Note: the PDK is modified. The flow below ran on ASAP7 with modified .lib files, in which the cells' delays, pin capacitances and power were randomly rescaled. The results are therefore not those of the original ASAP7. The other PDK files (.lef, .gds, wire RC) are unchanged.

<file path="src/rtl/eth_cdc_tx_packer.sv">
// Write-side packer for the eth CDC mailbox: splits NB*DW-bit words into DW-bit beats
// (LSB beat first) and closes each frame with a trailer beat holding its word count.
module eth_cdc_tx_packer #(
    parameter int DW = 8,
    parameter int NB = 4,
    parameter int FW = 16
) (
    input  logic                 aclri,
    input  logic                 wclki,
    input  logic                 s_valid,
    output logic                 s_ready,
    input  logic [NB*DW-1:0]     s_data,
    input  logic                 s_last,
    output logic                 wei,
    output logic [DW-1:0]        wdatai,
    input  logic                 fullo,
    output logic                 busy,
    output logic [FW-1:0]        tx_frames
);

    localparam int BW = (NB > 2) ? $clog2(NB) : 1;
    localparam logic [BW-1:0] BEAT_LAST = BW'(NB - 1);

    typedef enum logic [1:0] {
        IDLE  = 2'd0,
        SEND  = 2'd1,
        TRAIL = 2'd2
    } state_t;

    state_t             state_q;
    logic [NB*DW-1:0]   sr_q;
    logic               last_q;
    logic [BW-1:0]      bcnt_q;
    logic [DW-1:0]      wcnt_q;
    logic [FW-1:0]      frames_q;
    logic               wei_q;
    logic [DW-1:0]      wdata_q;
    logic               ready_q;
    logic               busy_q;

    logic [NB*DW-1:0]   sr_shift_d;

    assign sr_shift_d = sr_q >> DW;

    // Outputs come straight from flops, so fullo never reaches wei/wdatai combinationally.
    assign s_ready   = ready_q;
    assign wei       = wei_q;
    assign wdatai    = wdata_q;
    assign busy      = busy_q;
    assign tx_frames = frames_q;

    always_ff @(posedge wclki or posedge aclri) begin
        if (aclri) begin
            state_q  <= IDLE;
            sr_q     <= '0;
            last_q   <= 1'b0;
            bcnt_q   <= '0;
            wcnt_q   <= '0;
            frames_q <= '0;
            wei_q    <= 1'b0;
            wdata_q  <= '0;
            ready_q  <= 1'b1;
            busy_q   <= 1'b0;
        end else begin
            case (state_q)
                IDLE: begin
                    if (s_valid) begin
                        sr_q    <= s_data;
                        last_q  <= s_last;
                        bcnt_q  <= '0;
                        wcnt_q  <= wcnt_q + DW'(1);
                        state_q <= SEND;
                        ready_q <= 1'b0;
                        wei_q   <= 1'b1;
                        wdata_q <= s_data[DW-1:0];
                        busy_q  <= 1'b1;
                    end
                end
                SEND: begin
                    // While fullo is high everything holds; the mailbox masks the write.
                    if (!fullo) begin
                        sr_q   <= sr_shift_d;
                        bcnt_q <= bcnt_q + BW'(1);
                        if (bcnt_q == BEAT_LAST) begin
                            if (last_q) begin
                                state_q <= TRAIL;
                                wdata_q <= wcnt_q;
                            end else begin
                                state_q <= IDLE;
                                wei_q   <= 1'b0;
                                wdata_q <= '0;
                                ready_q <= 1'b1;
                                busy_q  <= 1'b0;
                            end
                        end else begin
                            wdata_q <= sr_shift_d[DW-1:0];
                        end
                    end
                end
                TRAIL: begin
                    if (!fullo) begin
                        wcnt_q   <= '0;
                        frames_q <= frames_q + FW'(1);
                        state_q  <= IDLE;
                        wei_q    <= 1'b0;
                        wdata_q  <= '0;
                        ready_q  <= 1'b1;
                        busy_q   <= 1'b0;
                    end
                end
                default: begin
                    state_q <= IDLE;
                    wei_q   <= 1'b0;
                    wdata_q <= '0;
                    ready_q <= 1'b1;
                    busy_q  <= 1'b0;
                end
            endcase
        end
    end

endmodule

</file>
<file path="config.mk">
export PLATFORM = asap7
export DESIGN_NAME = eth_cdc_tx_packer
export DESIGN_NICKNAME = d
export VERILOG_FILES = /design/src/rtl/eth_cdc_tx_packer.sv
export SDC_FILE = /design/constraint.sdc
export NUM_CORES = 1
export LEC_CHECK = 0
export BC_NLDM_LIB_FILES = /design/modified/asap7sc7p5t_AO_RVT_FF_nldm_211120.lib /design/modified/asap7sc7p5t_INVBUF_RVT_FF_nldm_220122.lib /design/modified/asap7sc7p5t_OA_RVT_FF_nldm_211120.lib /design/modified/asap7sc7p5t_SIMPLE_RVT_FF_nldm_211120.lib /design/modified/asap7sc7p5t_SEQ_RVT_FF_nldm_220123.lib
export BUFFER_PORTS_ARGS = -buffer_cell BUFx4_ASAP7_75t_R
export CORE_AREA = 1 1 10 10.2
export CORNER = BC
export DETAILED_ROUTE_END_ITERATION = 16
export DIE_AREA = 0 0 11 11.2
export GPL_TIMING_DRIVEN = 0
export PLACE_DENSITY = 0.82
export SETUP_SLACK_MARGIN = 2.0
export SLEW_MARGIN = 20
export SYNTH_ARGS = -nofsm -noshare
export SYNTH_HDL_FRONTEND = slang
export SYNTH_SLANG_ARGS = --single-unit
</file>
<file path="constraint.sdc">
# times in ps, capacitances in fF
create_clock -name wclki -period 670 [get_ports wclki]
set_input_delay 100.5 -clock wclki [delete_from_list [all_inputs] [get_ports wclki]]
set_output_delay 100.5 -clock wclki [all_outputs]
set_load 1 [all_outputs]
</file>
<file path="asap7_excerpts/config.mk">
# From asap7/config.mk (excerpt)
# A value set with ?= is a default, which the design's own settings replace.
export DONT_USE_CELLS          = *x1p*_ASAP7* *xp*_ASAP7*
export DONT_USE_CELLS          += SDF* ICG*
export IO_PLACER_H             ?= M4
export IO_PLACER_V             ?= M5
export PLACE_DENSITY ?= 0.60
export MIN_ROUTING_LAYER       ?= M2
export MIN_CLK_ROUTING_LAYER   ?= M4
export MAX_ROUTING_LAYER       ?= M7
</file>
<file path="asap7_excerpts/tech.lef">
# From asap7/lef/asap7_tech_1x_201209.lef (excerpt)
LAYER M2
  TYPE ROUTING ;
  DIRECTION HORIZONTAL ;
  WIDTH 0.018 ;
  PITCH 0.045 0.036 ;
END M2
LAYER M3
  TYPE ROUTING ;
  DIRECTION VERTICAL ;
  PITCH 0.036 ;
  WIDTH 0.018 ;
END M3
LAYER M4
  TYPE ROUTING ;
  DIRECTION HORIZONTAL ;
  PITCH 0.048 ;
  WIDTH 0.024 ;
END M4
LAYER M5
  TYPE ROUTING ;
  DIRECTION VERTICAL ;
  PITCH 0.048 ;
  WIDTH 0.024 ;
END M5
LAYER M6
  TYPE ROUTING ;
  DIRECTION HORIZONTAL ;
  PITCH 0.064 ;
  WIDTH 0.032 ;
END M6
LAYER M7
  TYPE ROUTING ;
  DIRECTION VERTICAL ;
  PITCH 0.064 ;
  WIDTH 0.032 ;
  TYPE ROUTING ;
  DIRECTION VERTICAL ;
END M7
# From asap7/lef/asap7sc7p5t_28_R_1x_220121a.lef (excerpt)
SITE asap7sc7p5t
  CLASS CORE ;
  SIZE 0.054 BY 0.270 ;
END asap7sc7p5t
</file>
<file path="asap7_excerpts/setRC.tcl">
# From asap7/setRC.tcl (excerpt)
# kohm/um and fF/um, for estimates until the routed wires are extracted.
set_layer_rc -layer M2 -resistance 4.62311E-02 -capacitance 1.84542E-01
set_layer_rc -layer M3 -resistance 3.63251E-02 -capacitance 1.53955E-01
set_layer_rc -layer M4 -resistance 2.03083E-02 -capacitance 1.89434E-01
set_layer_rc -layer M5 -resistance 1.93005E-02 -capacitance 1.71593E-01
set_layer_rc -layer M6 -resistance 1.18619E-02 -capacitance 1.76146E-01
set_layer_rc -layer M7 -resistance 1.25311E-02 -capacitance 1.47030E-01
set_wire_rc -signal -resistance 3.23151E-02 -capacitance 1.73323E-01
set_wire_rc -clock -resistance 5.13971E-02 -capacitance 1.44549E-01
</file>
<file path="asap7_excerpts/modified/cells.lib">
/* modified .lib (not the original values) */
/* An excerpt, not the whole library; the values are the modified ones that the flow read. It holds,
   for a selection of cell families, the type with the most total area after synthesis of run 1. It
   also covers part of the worst setup path after synthesis of run 1. Delay tables are given for
   some arcs of that path, cut to the rows and columns near its slews and loads. The other tables
   are samples, cut to their first index points. Units and nominal conditions, the same in each
   file, are given once. Other cells, attributes and tables are omitted. */
/* /design/modified/asap7sc7p5t_AO_RVT_FF_nldm_211120.lib (modified) */
library (asap7sc7p5t_AO_RVT_FF_nldm_211120) {
  delay_model : table_lookup;
  capacitive_load_unit (1,ff);
  leakage_power_unit : "1pW";
  time_unit : "1ps";
  voltage_unit : "1V";
  nom_voltage : 0.77;
  lu_table_template (delay_template_7x7_x1) {
    variable_1 : input_net_transition;
    variable_2 : total_output_net_capacitance;
  }
  power_lut_template (power_template_7x7_x1) {
    variable_1 : input_transition_time;
    variable_2 : total_output_net_capacitance;
  }
  cell (AOI21x1_ASAP7_75t_R) {
    area : 0.11664;
    leakage_power () {
      value : 111.494;
    }
    pin (Y) {
      direction : output;
      function : "(!A1 * !B) + (!A2 * !B)";
      timing () {
        related_pin : "A1";
        timing_sense : negative_unate;
        timing_type : combinational;
        cell_rise (delay_template_7x7_x1) {
          index_1 ("20, 40");
          index_2 ("0.72, 1.44, 2.88");
          values ( \
            "11.4254, 14.2672, 19.3546", \
            "14.0923, 17.5182, 23.5067" \
          );
        }
      }
      internal_power () {
        related_pin : "B";
        when : "(!A1 * !A2)";
        rise_power (power_template_7x7_x1) {
          index_1 ("5, 10");
          index_2 ("0.36, 0.72");
          values ( \
            "0.272832, 0.276849", \
            "0.268241, 0.270469" \
          );
        }
      }
    }
    pin (A1) {
      direction : input;
      capacitance : 1.27698;
    }
    pin (A2) {
      direction : input;
      capacitance : 1.12246;
    }
    pin (B) {
      direction : input;
      capacitance : 1.27887;
    }
  }
}
/* /design/modified/asap7sc7p5t_INVBUF_RVT_FF_nldm_220122.lib (modified) */
library (asap7sc7p5t_INVBUF_RVT_FF_nldm_211120) {
  lu_table_template (delay_template_7x7_x1) {
    variable_1 : input_net_transition;
    variable_2 : total_output_net_capacitance;
  }
  cell (BUFx2_ASAP7_75t_R) {
    area : 0.0729;
    leakage_power () {
      value : 140.905;
    }
    pin (Y) {
      direction : output;
      function : "A";
      timing () {
        related_pin : "A";
        timing_sense : positive_unate;
        timing_type : combinational;
        cell_fall (delay_template_7x7_x1) {
          index_1 ("5, 10");
          index_2 ("5.76, 11.52");
          values ( \
            "19.421, 26.363", \
            "21.0313, 27.9712" \
          );
        }
      }
    }
    pin (A) {
      direction : input;
      capacitance : 0.848252;
    }
  }
  cell (INVx1_ASAP7_75t_R) {
    area : 0.04374;
    leakage_power () {
      value : 48.272;
    }
    pin (Y) {
      direction : output;
      function : "!A";
      timing () {
        related_pin : "A";
        timing_sense : negative_unate;
        timing_type : combinational;
        cell_rise (delay_template_7x7_x1) {
          index_1 ("5, 10, 20");
          index_2 ("0.72, 1.44");
          values ( \
            "8.44282, 11.6531", \
            "10.8454, 14.3868", \
            "14.2456, 18.9495" \
          );
        }
      }
    }
    pin (A) {
      direction : input;
      capacitance : 0.895668;
    }
  }
}
/* /design/modified/asap7sc7p5t_OA_RVT_FF_nldm_211120.lib (modified) */
library (asap7sc7p5t_OA_RVT_FF_nldm_211120) {
  lu_table_template (delay_template_7x7_x1) {
    variable_1 : input_net_transition;
    variable_2 : total_output_net_capacitance;
  }
  power_lut_template (power_template_7x7_x1) {
    variable_1 : input_transition_time;
    variable_2 : total_output_net_capacitance;
  }
  cell (OAI21x1_ASAP7_75t_R) {
    area : 0.11664;
    leakage_power () {
      value : 134.615;
    }
    pin (Y) {
      direction : output;
      function : "(!A1 * !A2) + (!B)";
      timing () {
        related_pin : "A1";
        timing_sense : negative_unate;
        timing_type : combinational;
        cell_rise (delay_template_7x7_x1) {
          index_1 ("5, 10, 20");
          index_2 ("0.72, 1.44");
          values ( \
            "9.60637, 12.0205", \
            "11.5032, 13.8794", \
            "14.6688, 17.6079" \
          );
        }
      }
      internal_power () {
        related_pin : "B";
        when : "(!A1 * A2)";
        rise_power (power_template_7x7_x1) {
          index_1 ("5, 10");
          index_2 ("0.72, 1.44, 2.88");
          values ( \
            "0.295898, 0.30162, 0.309578", \
            "0.289044, 0.292496, 0.299791" \
          );
        }
      }
    }
    pin (A1) {
      direction : input;
      capacitance : 1.54901;
    }
    pin (A2) {
      direction : input;
      capacitance : 1.34865;
    }
    pin (B) {
      direction : input;
      capacitance : 1.72361;
    }
  }
}
/* /design/modified/asap7sc7p5t_SIMPLE_RVT_FF_nldm_211120.lib (modified) */
library (asap7sc7p5t_SIMPLE_RVT_FF_nldm_250407) {
  lu_table_template (delay_template_7x7) {
    variable_1 : input_net_transition;
    variable_2 : total_output_net_capacitance;
  }
  cell (AND2x2_ASAP7_75t_R) {
    area : 0.08748;
    cell_leakage_power : 142.568;
    leakage_power () {
      value : 142.568;
    }
    pin (Y) {
      direction : output;
      function : "(A * B)";
      timing () {
        related_pin : "A";
        timing_sense : positive_unate;
        timing_type : combinational;
        cell_fall (delay_template_7x7) {
          index_1 ("10, 20");
          index_2 ("1.44, 2.88");
          values ( \
            "26.0539, 29.6188", \
            "31.3088, 34.8755" \
          );
        }
      }
      timing () {
        related_pin : "B";
        timing_sense : positive_unate;
        timing_type : combinational;
        cell_fall (delay_template_7x7) {
          index_1 ("5, 10, 20");
          index_2 ("1.44, 2.88");
          values ( \
            "22.0085, 25.5527", \
            "24.603, 28.1475", \
            "29.656, 33.1764" \
          );
        }
      }
    }
    pin (A) {
      direction : input;
      capacitance : 0.548561;
    }
    pin (B) {
      direction : input;
      capacitance : 0.559701;
    }
  }
  cell (NAND2x1_ASAP7_75t_R) {
    area : 0.08748;
    cell_leakage_power : 70.1019;
    leakage_power () {
      value : 70.1019;
    }
    pin (Y) {
      direction : output;
      function : "(!A) + (!B)";
      timing () {
        related_pin : "A";
        timing_sense : negative_unate;
        timing_type : combinational;
        cell_rise (delay_template_7x7) {
          index_1 ("5, 10, 20");
          index_2 ("0.72, 1.44, 2.88");
          values ( \
            "8.29779, 10.4402, 14.6048", \
            "10.0516, 12.2068, 16.3997", \
            "13.1549, 15.7193, 20.0775" \
          );
        }
      }
    }
    pin (A) {
      direction : input;
      capacitance : 1.17609;
    }
    pin (B) {
      direction : input;
      capacitance : 1.1778;
    }
  }
  cell (NOR2x1_ASAP7_75t_R) {
    area : 0.08748;
    cell_leakage_power : 49.5427;
    leakage_power () {
      value : 49.5427;
    }
    pin (Y) {
      direction : output;
      function : "(!A * !B)";
      timing () {
        related_pin : "A";
        timing_sense : negative_unate;
        timing_type : combinational;
        cell_rise (delay_template_7x7) {
          index_1 ("5, 10");
          index_2 ("0.72, 1.44");
          values ( \
            "9.74749, 12.4614", \
            "11.4984, 14.2988" \
          );
        }
      }
    }
    pin (A) {
      direction : input;
      capacitance : 1.35091;
    }
    pin (B) {
      direction : input;
      capacitance : 1.3692;
    }
  }
  cell (OR3x1_ASAP7_75t_R) {
    area : 0.08748;
    cell_leakage_power : 69.8944;
    leakage_power () {
      value : 69.8944;
    }
    pin (Y) {
      direction : output;
      function : "(A) + (B) + (C)";
      timing () {
        related_pin : "B";
        timing_sense : positive_unate;
        timing_type : combinational;
        cell_fall (delay_template_7x7) {
          index_1 ("5, 10, 20, 40");
          index_2 ("0.72, 1.44, 2.88");
          values ( \
            "22.6759, 25.7021, 30.7268", \
            "23.9243, 26.9425, 31.9611", \
            "26.5203, 29.536, 34.5654", \
            "30.6653, 33.7802, 38.9743" \
          );
        }
      }
    }
    pin (A) {
      direction : input;
      capacitance : 0.732138;
    }
    pin (B) {
      direction : input;
      capacitance : 0.686769;
    }
    pin (C) {
      direction : input;
      capacitance : 0.72382;
    }
  }
  cell (TIEHIx1_ASAP7_75t_R) {
    area : 0.04374;
    cell_leakage_power : 1.27997;
    leakage_power () {
      value : 1.27997;
    }
    pin (H) {
      direction : output;
      function : "1";
    }
  }
  cell (XNOR2x2_ASAP7_75t_R) {
    area : 0.16038;
    cell_leakage_power : 131.21;
    leakage_power () {
      value : 131.21;
    }
    pin (Y) {
      direction : output;
      function : "(A * B) + (!A * !B)";
      timing () {
        related_pin : "A";
        timing_sense : non_unate;
        timing_type : combinational;
        cell_rise (delay_template_7x7) {
          index_1 ("5, 10, 20");
          index_2 ("1.44, 2.88");
          values ( \
            "21.15, 23.4628", \
            "22.3285, 24.6468", \
            "24.3912, 26.7065" \
          );
        }
      }
    }
    pin (A) {
      direction : input;
      capacitance : 1.24458;
    }
    pin (B) {
      direction : input;
      capacitance : 1.16649;
    }
  }
}
/* /design/modified/asap7sc7p5t_SEQ_RVT_FF_nldm_220123.lib (modified) */
library (asap7sc7p5t_SEQ_RVT_FF_nldm_220123) {
  lu_table_template (delay_template_7x7) {
    variable_1 : input_net_transition;
    variable_2 : total_output_net_capacitance;
  }
  power_lut_template (passive_power_template_7x1) {
    variable_1 : input_transition_time;
  }
  cell (DFFASRHQNx1_ASAP7_75t_R) {
    area : 0.37908;
    leakage_power () {
      value : 238.339;
    }
    pin (QN) {
      direction : output;
      function : "IQN";
      timing () {
        related_pin : "CLK";
        timing_sense : non_unate;
        timing_type : rising_edge;
        cell_rise (delay_template_7x7) {
          index_1 ("5, 10, 20");
          index_2 ("0.72, 1.44");
          values ( \
            "57.263, 62.7375", \
            "59.6115, 65.1016", \
            "63.8085, 69.2993" \
          );
        }
      }
    }
    pin (CLK) {
      direction : input;
      capacitance : 0.62894;
      internal_power () {
        when : "(!D * !RESETN * !SETN * !QN)";
        rise_power (passive_power_template_7x1) {
          index_1 ("5, 10, 20");
          values ( \
            "0.257565, 0.253838, 0.250228" \
          );
        }
      }
    }
    pin (D) {
      direction : input;
      capacitance : 0.779286;
    }
    pin (RESETN) {
      direction : input;
      capacitance : 1.00364;
    }
    pin (SETN) {
      direction : input;
      capacitance : 1.45558;
    }
    ff (IQN,IQNN) {
      clear : "!SETN";
      clocked_on : "CLK";
      next_state : "!D";
      preset : "!RESETN";
    }
  }
}
</file>
# results with the modified .lib
* Yosys cells after proc, flatten, opt, wreduce, memory -nomap -nowiden
Cells that the tools add are included.
** Cells by class
- Add/subtract/negate cells :: 3
- Equality and inequality tests :: 8
- Muxes and demuxes :: 32
- Bitwise gates (word level) :: 1
- Reduce and logical (&&, ||, !) cells :: 10
** Operators by type and width (count)
- 32-bit 2-to-1 mux :: 2
- 32-bit one-hot mux with 2 select lines :: 1
- 8-bit 2-to-1 mux :: 6
- 8-bit one-hot mux with 3 select lines :: 1
- 16-bit by 1-bit adder with 16-bit output (second input constant) :: 1
- 8-bit one-hot mux with 2 select lines :: 1
- 2-bit 2-to-1 mux :: 7
- 1-bit 2-to-1 mux :: 10
- 2-bit != test (second input constant) :: 5
- 3-bit AND reduction :: 3
- 8-bit by 1-bit adder with 8-bit output (second input constant) :: 1
- 1-bit one-hot mux with 3 select lines :: 2
- 2-bit one-hot mux with 3 select lines :: 1
- 5-bit AND reduction :: 1
- 2-bit equality test (second input constant) :: 2
- 2-bit one-hot mux with 2 select lines :: 1
- 2-bit AND reduction :: 2
- 4-bit AND reduction :: 1
- 2-bit nonzero test :: 2
- 2-bit by 1-bit adder with 2-bit output (second input constant) :: 1
- 2-bit by 1-bit equality test with 1-bit output (second input constant) :: 1
- 2-bit logical NOT :: 1
- 1-bit NOT :: 1
** Storage, ports and cells
- Register bits :: 71
- Input port bits :: 37
- Word-level logic and storage cells :: 63

* Depth between registers and ports, before layout
Gate-level depths: netlist of run 1.
- Word-level depth :: 4
- Gate-level depth with buffers :: 6
- Gate-level depth less buffers :: 4

* Worst setup path before layout of run 1
OpenSTA, ideal clock, no wires.
- Kind :: input port to flip-flop
- Start point :: input s_valid
- End point :: register wdata_q[0] (netlist: wdatai[0])
- Library setup time :: 23.9 ps
- Arrival time :: 246.3 ps
- Data required time :: 646.1 ps
- Path slack :: 399.8 ps
- Stages :: 6
- Cell sequence :: BUFx2 > AND2x2 > OR3x1 > AND2x2 > BUFx2 > AOI21x1
** On the way
- Cells in the longest elaborated chain, start to end :: 2
** Ends and longest elaborated chain
- start, declared :: line 10 : input logic s_valid,
- 2-bit != test (no line)
- 3-bit AND reduction (no line)
- end signal, assigned :: line 75 : wdata_q <= s_data[DW-1:0];
- end signal, assigned :: line 87 : wdata_q <= wcnt_q;
- end signal, assigned :: line 96 : wdata_q <= sr_shift_d[DW-1:0];
- end, declared :: line 37 : logic [DW-1:0] wdata_q;
No other way between the ends.
A chain may end at the register's enable or synchronous reset.

* Final worst setup path of run 1
- Start point :: register frames_q[0] (netlist: tx_frames[0])
- End point :: output tx_frames[0]
** RTL lines
- start, declared :: line 35 : logic [FW-1:0] frames_q;
- start signal, assigned :: line 103 : frames_q <= frames_q + FW'(1);
- end, declared :: line 18 : output logic [FW-1:0] tx_frames
No word-level cell between the ends.

* Use of the excerpt's cells after synthesis of run 1
** Instances and area
- DFFASRHQNx1 :: count 63, area 23.882 um^2
- OAI21x1 :: count 26, area 3.033 um^2
- AOI21x1 :: count 24, area 2.799 um^2
- INVx1 :: count 49, area 2.143 um^2
- XNOR2x2 :: count 10, area 1.604 um^2
- OR3x1 :: count 11, area 0.962 um^2
- BUFx2 :: count 13, area 0.948 um^2
- AND2x2 :: count 9, area 0.787 um^2
- NAND2x1 :: count 4, area 0.350 um^2
- NOR2x1 :: count 2, area 0.175 um^2
- TIEHIx1 :: count 1, area 0.044 um^2
- other types (22) :: count 90, area 10.585 um^2
- all cells :: count 302, area 47.312 um^2

* Cell delays on the worst setup path before layout of run 1
OpenSTA, ideal clock, no wires.
** Launch
- Kind :: input port to flip-flop
- Input arrival :: 100.5 ps
** Arcs
- BUFx2 :: pins A to Y, edges fall to fall, slew at the input 0.0 ps, load 5.89 fF, arc delay 18.0 ps, output arrival 118.5 ps
- AND2x2 :: pins B to Y, edges fall to fall, slew at the input 17.6 ps, load 2.42 fF, arc delay 30.8 ps, output arrival 149.3 ps
- OR3x1 :: pins B to Y, edges fall to fall, slew at the input 15.3 ps, load 1.81 fF, arc delay 29.6 ps, output arrival 178.9 ps
- AND2x2 :: pins A to Y, edges fall to fall, slew at the input 17.3 ps, load 0.85 fF, arc delay 28.4 ps, output arrival 207.3 ps
- BUFx2 :: pins A to Y, edges fall to fall, slew at the input 9.5 ps, load 10.22 fF, arc delay 26.2 ps, output arrival 233.6 ps
- AOI21x1 :: pins A1 to Y, edges fall to rise, slew at the input 28.0 ps, load 0.78 fF, arc delay 12.7 ps, output arrival 246.3 ps
** End of the path
- Arrival time :: 246.3 ps
- Data required time :: 646.1 ps
- Path slack :: 399.8 ps

# results with the modified .lib
==> metrics.cfg, run 1 <==
[run_status]
status = finished clean

[place]
dpl_cell_area_um2 = 58.93
place_ws_ps = 369.7
io_buffers = 63
finalWeightedCongestion = 0.5602
dp_hpwl_um = 683.8

[detailed_routing]
drt-initial-drc-count = 92
totalWireLength_um = 855
dr_wl_m4_um = 95
routed-via-count = 3351
top_layer_used = M5
first_pass_iters = 3
drcViolationCount = 0
ant_nets = 0
post_drt_wl_per_cell_um = 1.683
wl_m2_um = 290
wl_m3_um = 429
vias_per_cell = 6.596

[sta]
relSlewSlack_pct = 73.98
setup_violations = 0
fin_tns_setup_ps = 0
timing.final.max_slew_violations = 0
skew_ps = 4.289
tightest_slew_ps = 83.25
final.period_utilization_pct = 46.06
finalHoldViolCount = 0
rsz0062_at_grt = no
hold_ws_ps = 53.37
max_freq_mhz = 3241
period_needed_ps = 308.6
finalWorstSetupSlack_ps = 361.4

[global_routing]
grt_pass1_vias = 3162
grt_start_max_net_pins = 27
grt_pass1_wl_um = 1411
grt_remaining_overflow = 0
track_usage_pct = 8.899

[power]
vdd_drop_max_mv = 3.089
power.leakage_uw = 0.03905
p_per_area_mw_per_mm2 = 11410

[finish]
drive_gt1_share_pct = 36.65
final_cell_mix = 63 x DFFASRHQNx1, 63 x TIEHIx1, 63 x BUFx4
syn2layout_area_growth_pct = 27.37
num_antenna_cells = 0
nets = 477
finish.utilization_pct = 75.45
final_area_um2 = 60.26

[floorplanning]
row_count = 33
die_area_um2 = 123.2
start_util_pct = 59.24
num_io_pins = 64
die_y_um = 11.20
coreArea_um2 = 79.87
die_w_um = 11

[clocking]
hold_buffers = 0
cts.clk_slew.worst_paths_ps = 26
clockBufferDepth = 2
tritoncts = built
h-tree-depth = 3
cts_resized = 0
clkLatencyLatePin_ps = 51
cts_setup_buffers = 0
cts-root-buf = BUFx2
cts_inserted_buffers = 9
clock_sinks = 63

[min_path]
hold_class = primary input to asynchronous set/reset pin

[setup_path]
required_ps = 570
worstSetupPathType = flip-flop to output pin
end_kind = output pin
critPathMaxStageDelay_ps = 93
crit_fanout = 5
worstPathCellList = INVx1 -> BUFx4
crit_slowest_cell = DFFASRHQNx1
crit_path_start_kind = flip-flop
crit_arrival_ps = 208

[yosys]
syn_avg_cell_area_um2 = 0.1567
yosysSeqAreaShare_pct = 50.48
synth_cell_type_count = 33
syn_area_um2 = 47.31
synth_cells = 302
synth_seq_cells = 63
ys.warnings.count = 1

[job]
max-cap-violations = 0

routing by layer:
| layer | GRT usage, % | vias up |
|---|---|---|
| M1 | - | 1266 |
| M2 | 19.60 | 1816 |
| M3 | 17.57 | 228 |
| M4 | 3.344 | 41 |
| M5 | 3.331 | 0 |
| M6 | 0 | 0 |
| M7 | 0 | - |
cells by family (layout without fill, tap and decap cells):
logic type / count (synthesis) / count (layout) / share of synthesized area (%)
flops: 63 / 63 / 50.48
compound gates: 99 / 99 / 25.08
simple gates: 56 / 56 / 11.46
other cells: 1 / 63 / 0.09245
xor+xnor: 14 / 14 / 4.807
buf+inv: 69 / 147 / 8.074
where the power goes:
group          leakage, uW  switching (uW)  internal (uW)
Clock              0.00159            56.4           39.2
Sequential         0.00925            61.8            175
Combinational       0.0282             201            154
metrics by stage:
stage                     instances  power, uW
final                           508      687.7
after global routing            508      712.7
after CTS                       508      688.6
after detailed placement        495      595.2
after global placement          493      589.8
after floorplan                 364      518.7
worst max-delay path, delay by kind of cell (launching register included):
kind / cells / cell delay (ps)
buffers and inverters: 2 / 64
DFF: 1 / 93
worst paths after layout:
path	start	endpoint	slack, ps	cells after the start
worst max register to register	state_q[1]	sr_q[20]	380	6
max in group asynchronous	aclri	s_ready	514	4
worst min register to register	sr_q[23]	sr_q[23]	61	1
worst max-delay path	tx_frames[0]	tx_frames[0]	361	2
worst min-delay path	aclri	tx_frames[4]	53	2
min in group wclki	sr_q[23]	sr_q[23]	61	1
synth_stat cells:
cell type,n,share of area (%)
OR5x1,5,1.2
NOR2x1,2,0.37
OR3x1,11,2.0
OA211x2,17,4.2
AO21x2,1,0.22
OR3x2,2,0.43
INVx1,49,4.5
BUFx6f,2,0.62
AOI21x1,24,5.9
AND3x2,1,0.22
NOR3x1,1,0.34
OA21x2,11,2.4
TIEHIx1,1,0.092
XNOR2x1,2,0.74
BUFx3,4,0.74
BUFx2,13,2.0
AND4x1,3,0.65
AND5x1,1,0.25
DFFASRHQNx1,63,50
AO21x1,3,0.55
OA222x2,8,3.0
NAND2x1,4,0.74
NAND3x1,1,0.34
OR2x2,1,0.18
AND3x1,7,1.3
OAI21x1,26,6.4
XOR2x2,2,0.68
OR4x1,8,1.7
AO32x1,8,2.0
AND2x2,9,1.7
XNOR2x2,10,3.4
INVx4,1,0.18
AO31x2,1,0.49
flip-flops by register name (all words and copies together) (netlist names):
register   cells
bcnt_q         2
busy           1
last_q         1
s_ready        1
sr_q          24
state_q        2
tx_frames     16
wcnt_q         8
wdatai         8
final cells by class:
cell class                 instances  area [um^2]
fill                             402        19.61
buffer                            19        1.589
inverter                          50        2.260
tie                               63        2.756
clock buffer                      13        1.327
timing repair buffer              65        6.955
multi-input combinational        169        19.57
tap                               66        1.925
sequential                        63        23.88
(Power assumes the default switching activity.)
==> run 2, diff against run 1 <==
--- a/config.mk
+++ b/config.mk
@@ -5,14 +5,15 @@
 export SDC_FILE = /design/constraint.sdc
 export NUM_CORES = 1
 export LEC_CHECK = 0
+export ABC_AREA = 1
 export BC_NLDM_LIB_FILES = /design/modified/asap7sc7p5t_AO_RVT_FF_nldm_211120.lib /design/modified/asap7sc7p5t_INVBUF_RVT_FF_nldm_220122.lib /design/modified/asap7sc7p5t_OA_RVT_FF_nldm_211120.lib /design/modified/asap7sc7p5t_SIMPLE_RVT_FF_nldm_211120.lib /design/modified/asap7sc7p5t_SEQ_RVT_FF_nldm_220123.lib
 export BUFFER_PORTS_ARGS = -buffer_cell BUFx4_ASAP7_75t_R
-export CORE_AREA = 1 1 10 10.2
+export CORE_AREA = 1 1 10.7 10.9
 export CORNER = BC
 export DETAILED_ROUTE_END_ITERATION = 16
-export DIE_AREA = 0 0 11 11.2
+export DIE_AREA = 0 0 11.7 11.9
 export GPL_TIMING_DRIVEN = 0
-export PLACE_DENSITY = 0.82
+export PLACE_DENSITY = 0.78
 export SETUP_SLACK_MARGIN = 2.0
 export SLEW_MARGIN = 20
 export SYNTH_ARGS = -nofsm -noshare
==> constraint.sdc (replaced) <==
# times in ps, capacitances in fF
create_clock -name wclki -period 319 [get_ports wclki]
set_input_delay 47.85 -clock wclki [delete_from_list [all_inputs] [get_ports wclki]]
set_output_delay 47.85 -clock wclki [all_outputs]
set_load 1 [all_outputs]
# results with the modified .lib
==> metrics.cfg, run 2 <==
[clocking]
cts_inserted_buffers = 9
clock_sinks = 63
h-tree-depth = 3
clockBufferDepth = 2
cts_resized = 0
cts_setup_buffers = 0
hold_buffers = 0
cts.clk_slew.worst_paths_ps = 29
clkLatencyLatePin_ps = 52
tritoncts = built
cts-root-buf = BUFx2

[sta]
rsz0062_at_grt = no
final.period_utilization_pct = 96.81
setup_violations = 0
finalHoldViolCount = 0
hold_ws_ps = 6.683
relSlewSlack_pct = 65.88
max_freq_mhz = 3238
timing.final.max_slew_violations = 0
period_needed_ps = 308.8
fin_tns_setup_ps = 0
skew_ps = 4.087
tightest_slew_ps = 109.2

[floorplanning]
row_count = 36
start_util_pct = 55.48
coreArea_um2 = 93.95
die_y_um = 11.90
die_w_um = 11.70
num_io_pins = 64
die_area_um2 = 139.2

[finish]
fillers = 503
final_area_um2 = 65.16
top_register = sr_q
multi_input_area_um2 = 24.89
final_cell_mix = 63 x DFFASRHQNx1, 63 x TIEHIx1, 63 x BUFx4
num_antenna_cells = 0
nets = 541
drive_gt1_share_pct = 28.54
regArea_um2 = 23.88
finish.utilization_pct = 69.35
largest_register_ffs = 24
syn2layout_area_growth_pct = 25.01

[yosys]
synth_comb_area_leader = simple AND/OR/NAND/NOR gates
synth_cell_type_count = 25
yosysTopAreaCellShare_pct = 45.82
synth_xor_area_share_pct = 4.000
yosysSeqAreaShare_pct = 45.82
synthAdderAreaFrac_pct = 0
async_reset_ff_share_pct = 100.0
ys.flop_type = DFFASRHQNx1
syn_avg_cell_area_um2 = 0.1424
syn_area_um2 = 52.12
ys_top_cells_by_area = DFFASRHQNx1 46%, NAND2x1 7.7%, NOR2x1 7.2%
synth_top_area_cell = DFFASRHQNx1
ys.warnings.count = 1
yosysMostFrequentCell = DFFASRHQNx1
synth-compound-area-share_pct = 17.96
synth_simple_gate_area_share_pct = 25.79
synth_seq_cells = 63
synthTopCellsByCount = 63 x DFFASRHQNx1, 50 x INVx1, 46 x NAND2x1
synth_cells = 366

[place]
dp_hpwl_um = 715.6
io_buffers = 63
dpl_cell_area_um2 = 63.77
finalWeightedCongestion = 0.5362

[detailed_routing]
post_drt_wl_per_cell_um = 1.559
ant_nets = 0
first_pass_iters = 4
drcViolationCount = 0
top_layer_used = M5
vias_per_cell = 5.972
drt-initial-drc-count = 61
routed-via-count = 3464
wl_m3_um = 442
totalWireLength_um = 904
dr_wl_m4_um = 84
wl_m2_um = 333

[setup_path]
critPathMaxStageDelay_ps = 108
worst_r2r_path_depth = 7
path_common_cell = NAND2x1
reg2reg_slack_ps = 10
worstReg2RegEnd = tx_frames[14]
rr_startpoint = state_q[1]
required_ps = 352
crit_arrival_ps = 342
end_kind = flip-flop
worstPathCellList = INVx1 -> NAND2x1 -> NOR2x2 -> NAND2x1 -> NOR2x1 -> NAND2x1 -> XOR2x2
crit_path_start_kind = flip-flop
worstSetupPathType = flip-flop to flip-flop
crit_slowest_cell = DFFASRHQNx1
critPathTopFamily = simple AND/OR/NAND/NOR gates
crit_fanout = 8
cp.buffers_inverters = 1

[global_routing]
grt_pass1_wl_um = 1515
grt_remaining_overflow = 0
track_usage_pct = 8.518
grt_start_max_net_pins = 27
grt_pass1_vias = 3457

[power]
power.total_uw = 1517
power.leakage_uw = 0.04271
intPower_uw = 774.1
pwr-share-clk_pct = 13.8
vdd_drop_max_mv = 7.093
seqPwrFrac_pct = 32.2
pwr-share-comb_pct = 54.0
p_per_area_mw_per_mm2 = 23290
p_switching_uw = 743.2
p_sw_share_pct = 48.98

[min_path]
hold_path_end = last_q
hold_depth = 2
hold_class = primary input to flip-flop
min_from = s_last

[job]
max-cap-violations = 0

[run_status]
status = finished clean

run 2: changes by cell type after synthesis, sizes merged, moves of 13 or more:
| cell | delta |
|---|---|
| OA211 | -17 |
| NAND2 | +45 |
| OAI21 | -24 |
| AO21 | +27 |
| OR3 | -13 |
| NOR2 | +45 |
run 2: worst register-to-register path, stage by stage, from the launching register on:
cell         delay [ps]
DFFASRHQNx1         108
INVx1                39
NAND2x1              27
NOR2x2               37
NAND2x1              25
NOR2x1               16
NAND2x1              13
XOR2x2               26
run 2: logic make-up (layout without fill, tap and decap cells):
group / count (synthesis) / after routing
AOI/OAI and AO/OA: 89 / 89
buffers and inverters: 64 / 144
xor gates and xnor gates: 13 / 13
DFF: 63 / 63
and+or+nand+nor: 136 / 136
other: 1 / 63
run 2: final cells by class:
class,count,area share [%]
tap,72,3.222
clock buffer,14,2.014
tie,63,4.229
clock inverter,1,0.1119
sequential,63,36.65
timing repair buffer,65,10.45
buffer,13,1.633
inverter,51,3.491
multi-input combinational,238,38.20
run 2: worst max-delay path by stage:
stage / cells past startpoint / startpoint / endpoint / slack (ps)
3_5_place_dp: 7 / state_q[1] / tx_frames[14] / 18
5_1_grt: 7 / state_q[1] / tx_frames[14] / 3
3_3_place_gp: 7 / state_q[1] / tx_frames[14] / 23
2_1_floorplan: 7 / state_q[1] / tx_frames[14] / 34
4_1_cts: 7 / state_q[1] / tx_frames[14] / 12
6_report: 7 / state_q[1] / tx_frames[14] / 10
run 2: stage by stage:
stage               setup slack (ps)  std cells
floorplan                      34.24        428
global placement               23.42        563
detailed placement             18.38        565
CTS                            12.33        580
global route                   3.196        580
finish                         10.18        580
run 2: power by group through the flow:
stage,Sequential [uW],Clock (uW),Combinational [uW]
after floorplan,484,0,667
after global placement,495,0,807
after detailed placement,495,0,820
after CTS,489,210,823
after global routing,496,219,860
final,489,210,819
run 2: metal layers:
layer	GRT usage, %	up-vias
M7	0	-
M5	3.352	0
M4	2.400	47
M6	0	0
M1	-	1388
M2	18.84	1837
M3	17.27	192
==> run 3, diff against run 2 <==
--- a/config.mk
+++ b/config.mk
@@ -5,13 +5,12 @@
 export SDC_FILE = /design/constraint.sdc
 export NUM_CORES = 1
 export LEC_CHECK = 0
-export ABC_AREA = 1
 export BC_NLDM_LIB_FILES = /design/modified/asap7sc7p5t_AO_RVT_FF_nldm_211120.lib /design/modified/asap7sc7p5t_INVBUF_RVT_FF_nldm_220122.lib /design/modified/asap7sc7p5t_OA_RVT_FF_nldm_211120.lib /design/modified/asap7sc7p5t_SIMPLE_RVT_FF_nldm_211120.lib /design/modified/asap7sc7p5t_SEQ_RVT_FF_nldm_220123.lib
 export BUFFER_PORTS_ARGS = -buffer_cell BUFx4_ASAP7_75t_R
-export CORE_AREA = 1 1 10.7 10.9
+export CORE_AREA = 1 1 10.3 10.5
 export CORNER = BC
 export DETAILED_ROUTE_END_ITERATION = 16
-export DIE_AREA = 0 0 11.7 11.9
+export DIE_AREA = 0 0 11.3 11.5
 export GPL_TIMING_DRIVEN = 0
 export PLACE_DENSITY = 0.78
 export SETUP_SLACK_MARGIN = 2.0
# results with the modified .lib
==> metrics.cfg, run 3 (same netlist as run 1, synthesis figures left out) <==
[run_status]
status = finished clean

[sta]
hold_ws_ps = 9.171
final.period_utilization_pct = 91.26
rsz0062_at_grt = no
tightest_slew_ps = 83.27
period_needed_ps = 291.1
max_freq_mhz = 3435
relSlewSlack_pct = 73.98
setup_violations = 0
skew_ps = 4.193
finalHoldViolCount = 0
finalWorstSetupSlack_ps = 27.89
fin_tns_setup_ps = 0
timing.final.max_slew_violations = 0

[clocking]
clkLatencyLatePin_ps = 51
clockBufferDepth = 2
clock_sinks = 63
cts.clk_slew.worst_paths_ps = 26
tritoncts = built
cts_inserted_buffers = 9
h-tree-depth = 3
cts-root-buf = BUFx2

[setup_path]
end_kind = flip-flop
required_ps = 349
cp.buffers_inverters = 3
worstReg2RegEnd = sr_q[19]
endpoint = sr_q[19]
cp-startpoint = state_q[1]
critPathTopFamily = buffers and inverters
critPathMaxStageDelay_ps = 90
worstPathCellList = INVx1 -> BUFx3 -> BUFx3 -> OAI21x1 -> OA211x2 -> AOI21x1
reg2reg_slack_ps = 28
rr_startpoint = state_q[1]
worstSetupPathType = flip-flop to flip-flop
crit_fanout = 10
crit_slowest_cell = DFFASRHQNx1
path_common_cell = BUFx3
crit_arrival_ps = 321
crit_path_start_kind = flip-flop
path_depth = 6
worst_r2r_path_depth = 6

[floorplanning]
coreArea_um2 = 84.77
die_w_um = 11.30
start_util_pct = 55.81
die_y_um = 11.50
num_io_pins = 64
die_area_um2 = 130.0
row_count = 34

[finish]
largest_register_ffs = 24
fillers = 472
num_antenna_cells = 0
drive_gt1_share_pct = 37.08
nets = 478
finalNonFillerCells = 513
final_cell_mix = 63 x DFFASRHQNx1, 63 x TIEHIx1, 63 x BUFx4
syn2layout_area_growth_pct = 27.52
top_register = sr_q

[power]
pwr-share-comb_pct = 52.0
intPower_uw = 762.4
p_sw_share_pct = 46.91
p_per_area_mw_per_mm2 = 23800
pwr-share-clk_pct = 13.4
seqPwrFrac_pct = 34.6
vdd_drop_max_mv = 6.240
power.leakage_uw = 0.03891
p_switching_uw = 673.6

[detailed_routing]
first_pass_iters = 2
totalWireLength_um = 875
drt-initial-drc-count = 98
drcViolationCount = 0
vias_per_cell = 6.589
post_drt_wl_per_cell_um = 1.706
routed-via-count = 3380
ant_nets = 0

[place]
place_ws_ps = 42.34
dp_hpwl_um = 681.7
place_inst = 497
finalWeightedCongestion = 0.5452
io_buffers = 63

[global_routing]
track_usage_pct = 8.704
grt_pass1_vias = 3229
grt_remaining_overflow = 0
grt_start_max_net_pins = 28
grt_pass1_wl_um = 1470

[job]
max-cap-violations = 0

[min_path]
hold_class = primary input to flip-flop
hold_depth = 2

run 3: layer usage:
| metal | global-route usage, % | up-vias | share of wire (%) | routed length, um |
|---|---|---|---|---|
| M7 | 0 | - | 0 | 0 |
| M6 | 0 | 0 | 0 | 0 |
| M5 | 3.166 | 0 | 4.8 | 42 |
| M4 | 3.600 | 44 | 9.5 | 83 |
| M3 | 17.01 | 184 | 50 | 436 |
| M2 | 19.29 | 1882 | 36 | 313 |
| M1 | - | 1270 | - | - |
run 3: power groups by stage:
stage | Clock [uW] | Combinational, uW | Sequential, uW
finish | 193 | 746 | 497
global route | 203 | 784 | 505
CTS | 193 | 748 | 497
detailed placement | 0 | 746 | 504
global placement | 0 | 736 | 503
floorplan | 0 | 601 | 487
run 3: layout make-up:
type	count	area [um^2]	area share [%]
inverter	50	2.260	3.746
multi-input combinational	169	19.57	32.43
timing repair buffer	66	7.028	11.65
tie	63	2.756	4.567
buffer	19	1.589	2.634
clock buffer	15	1.268	2.102
sequential	63	23.88	39.58
tap	68	1.983	3.287
run 3: what timing repair did:
action | in CTS | in global routing
hold buffers | 0 | 1
gates resized for setup | 0 | 0
endpoints found under the hold margin | 0 | 7
endpoints found under the setup margin | 0 | 0
setup buffers | 0 | 0
run 3: worst min path at each step:
| stage | from | to | slack [ps] |
|---|---|---|---|
| floorplan | s_data[26] | sr_q[26] | 51 |
| global placement | sr_q[23] | sr_q[23] | 60 |
| detailed placement | aclri | bcnt_q[0] | 59 |
| CTS | aclri | sr_q[29] | 0.8 |
| global route | s_data[24] | sr_q[24] | 7 |
| finish | s_data[29] | sr_q[29] | 9 |
run 3: stage by stage:
step	power [uW]	utilization, %	area (um^2)
after CTS	1438	71.09	60.26
after detailed placement	1250	69.59	58.99
after global routing	1491	71.17	60.33
after global placement	1239	68.95	58.45
final	1436	71.17	60.33
after floorplan	1088	-	50.04
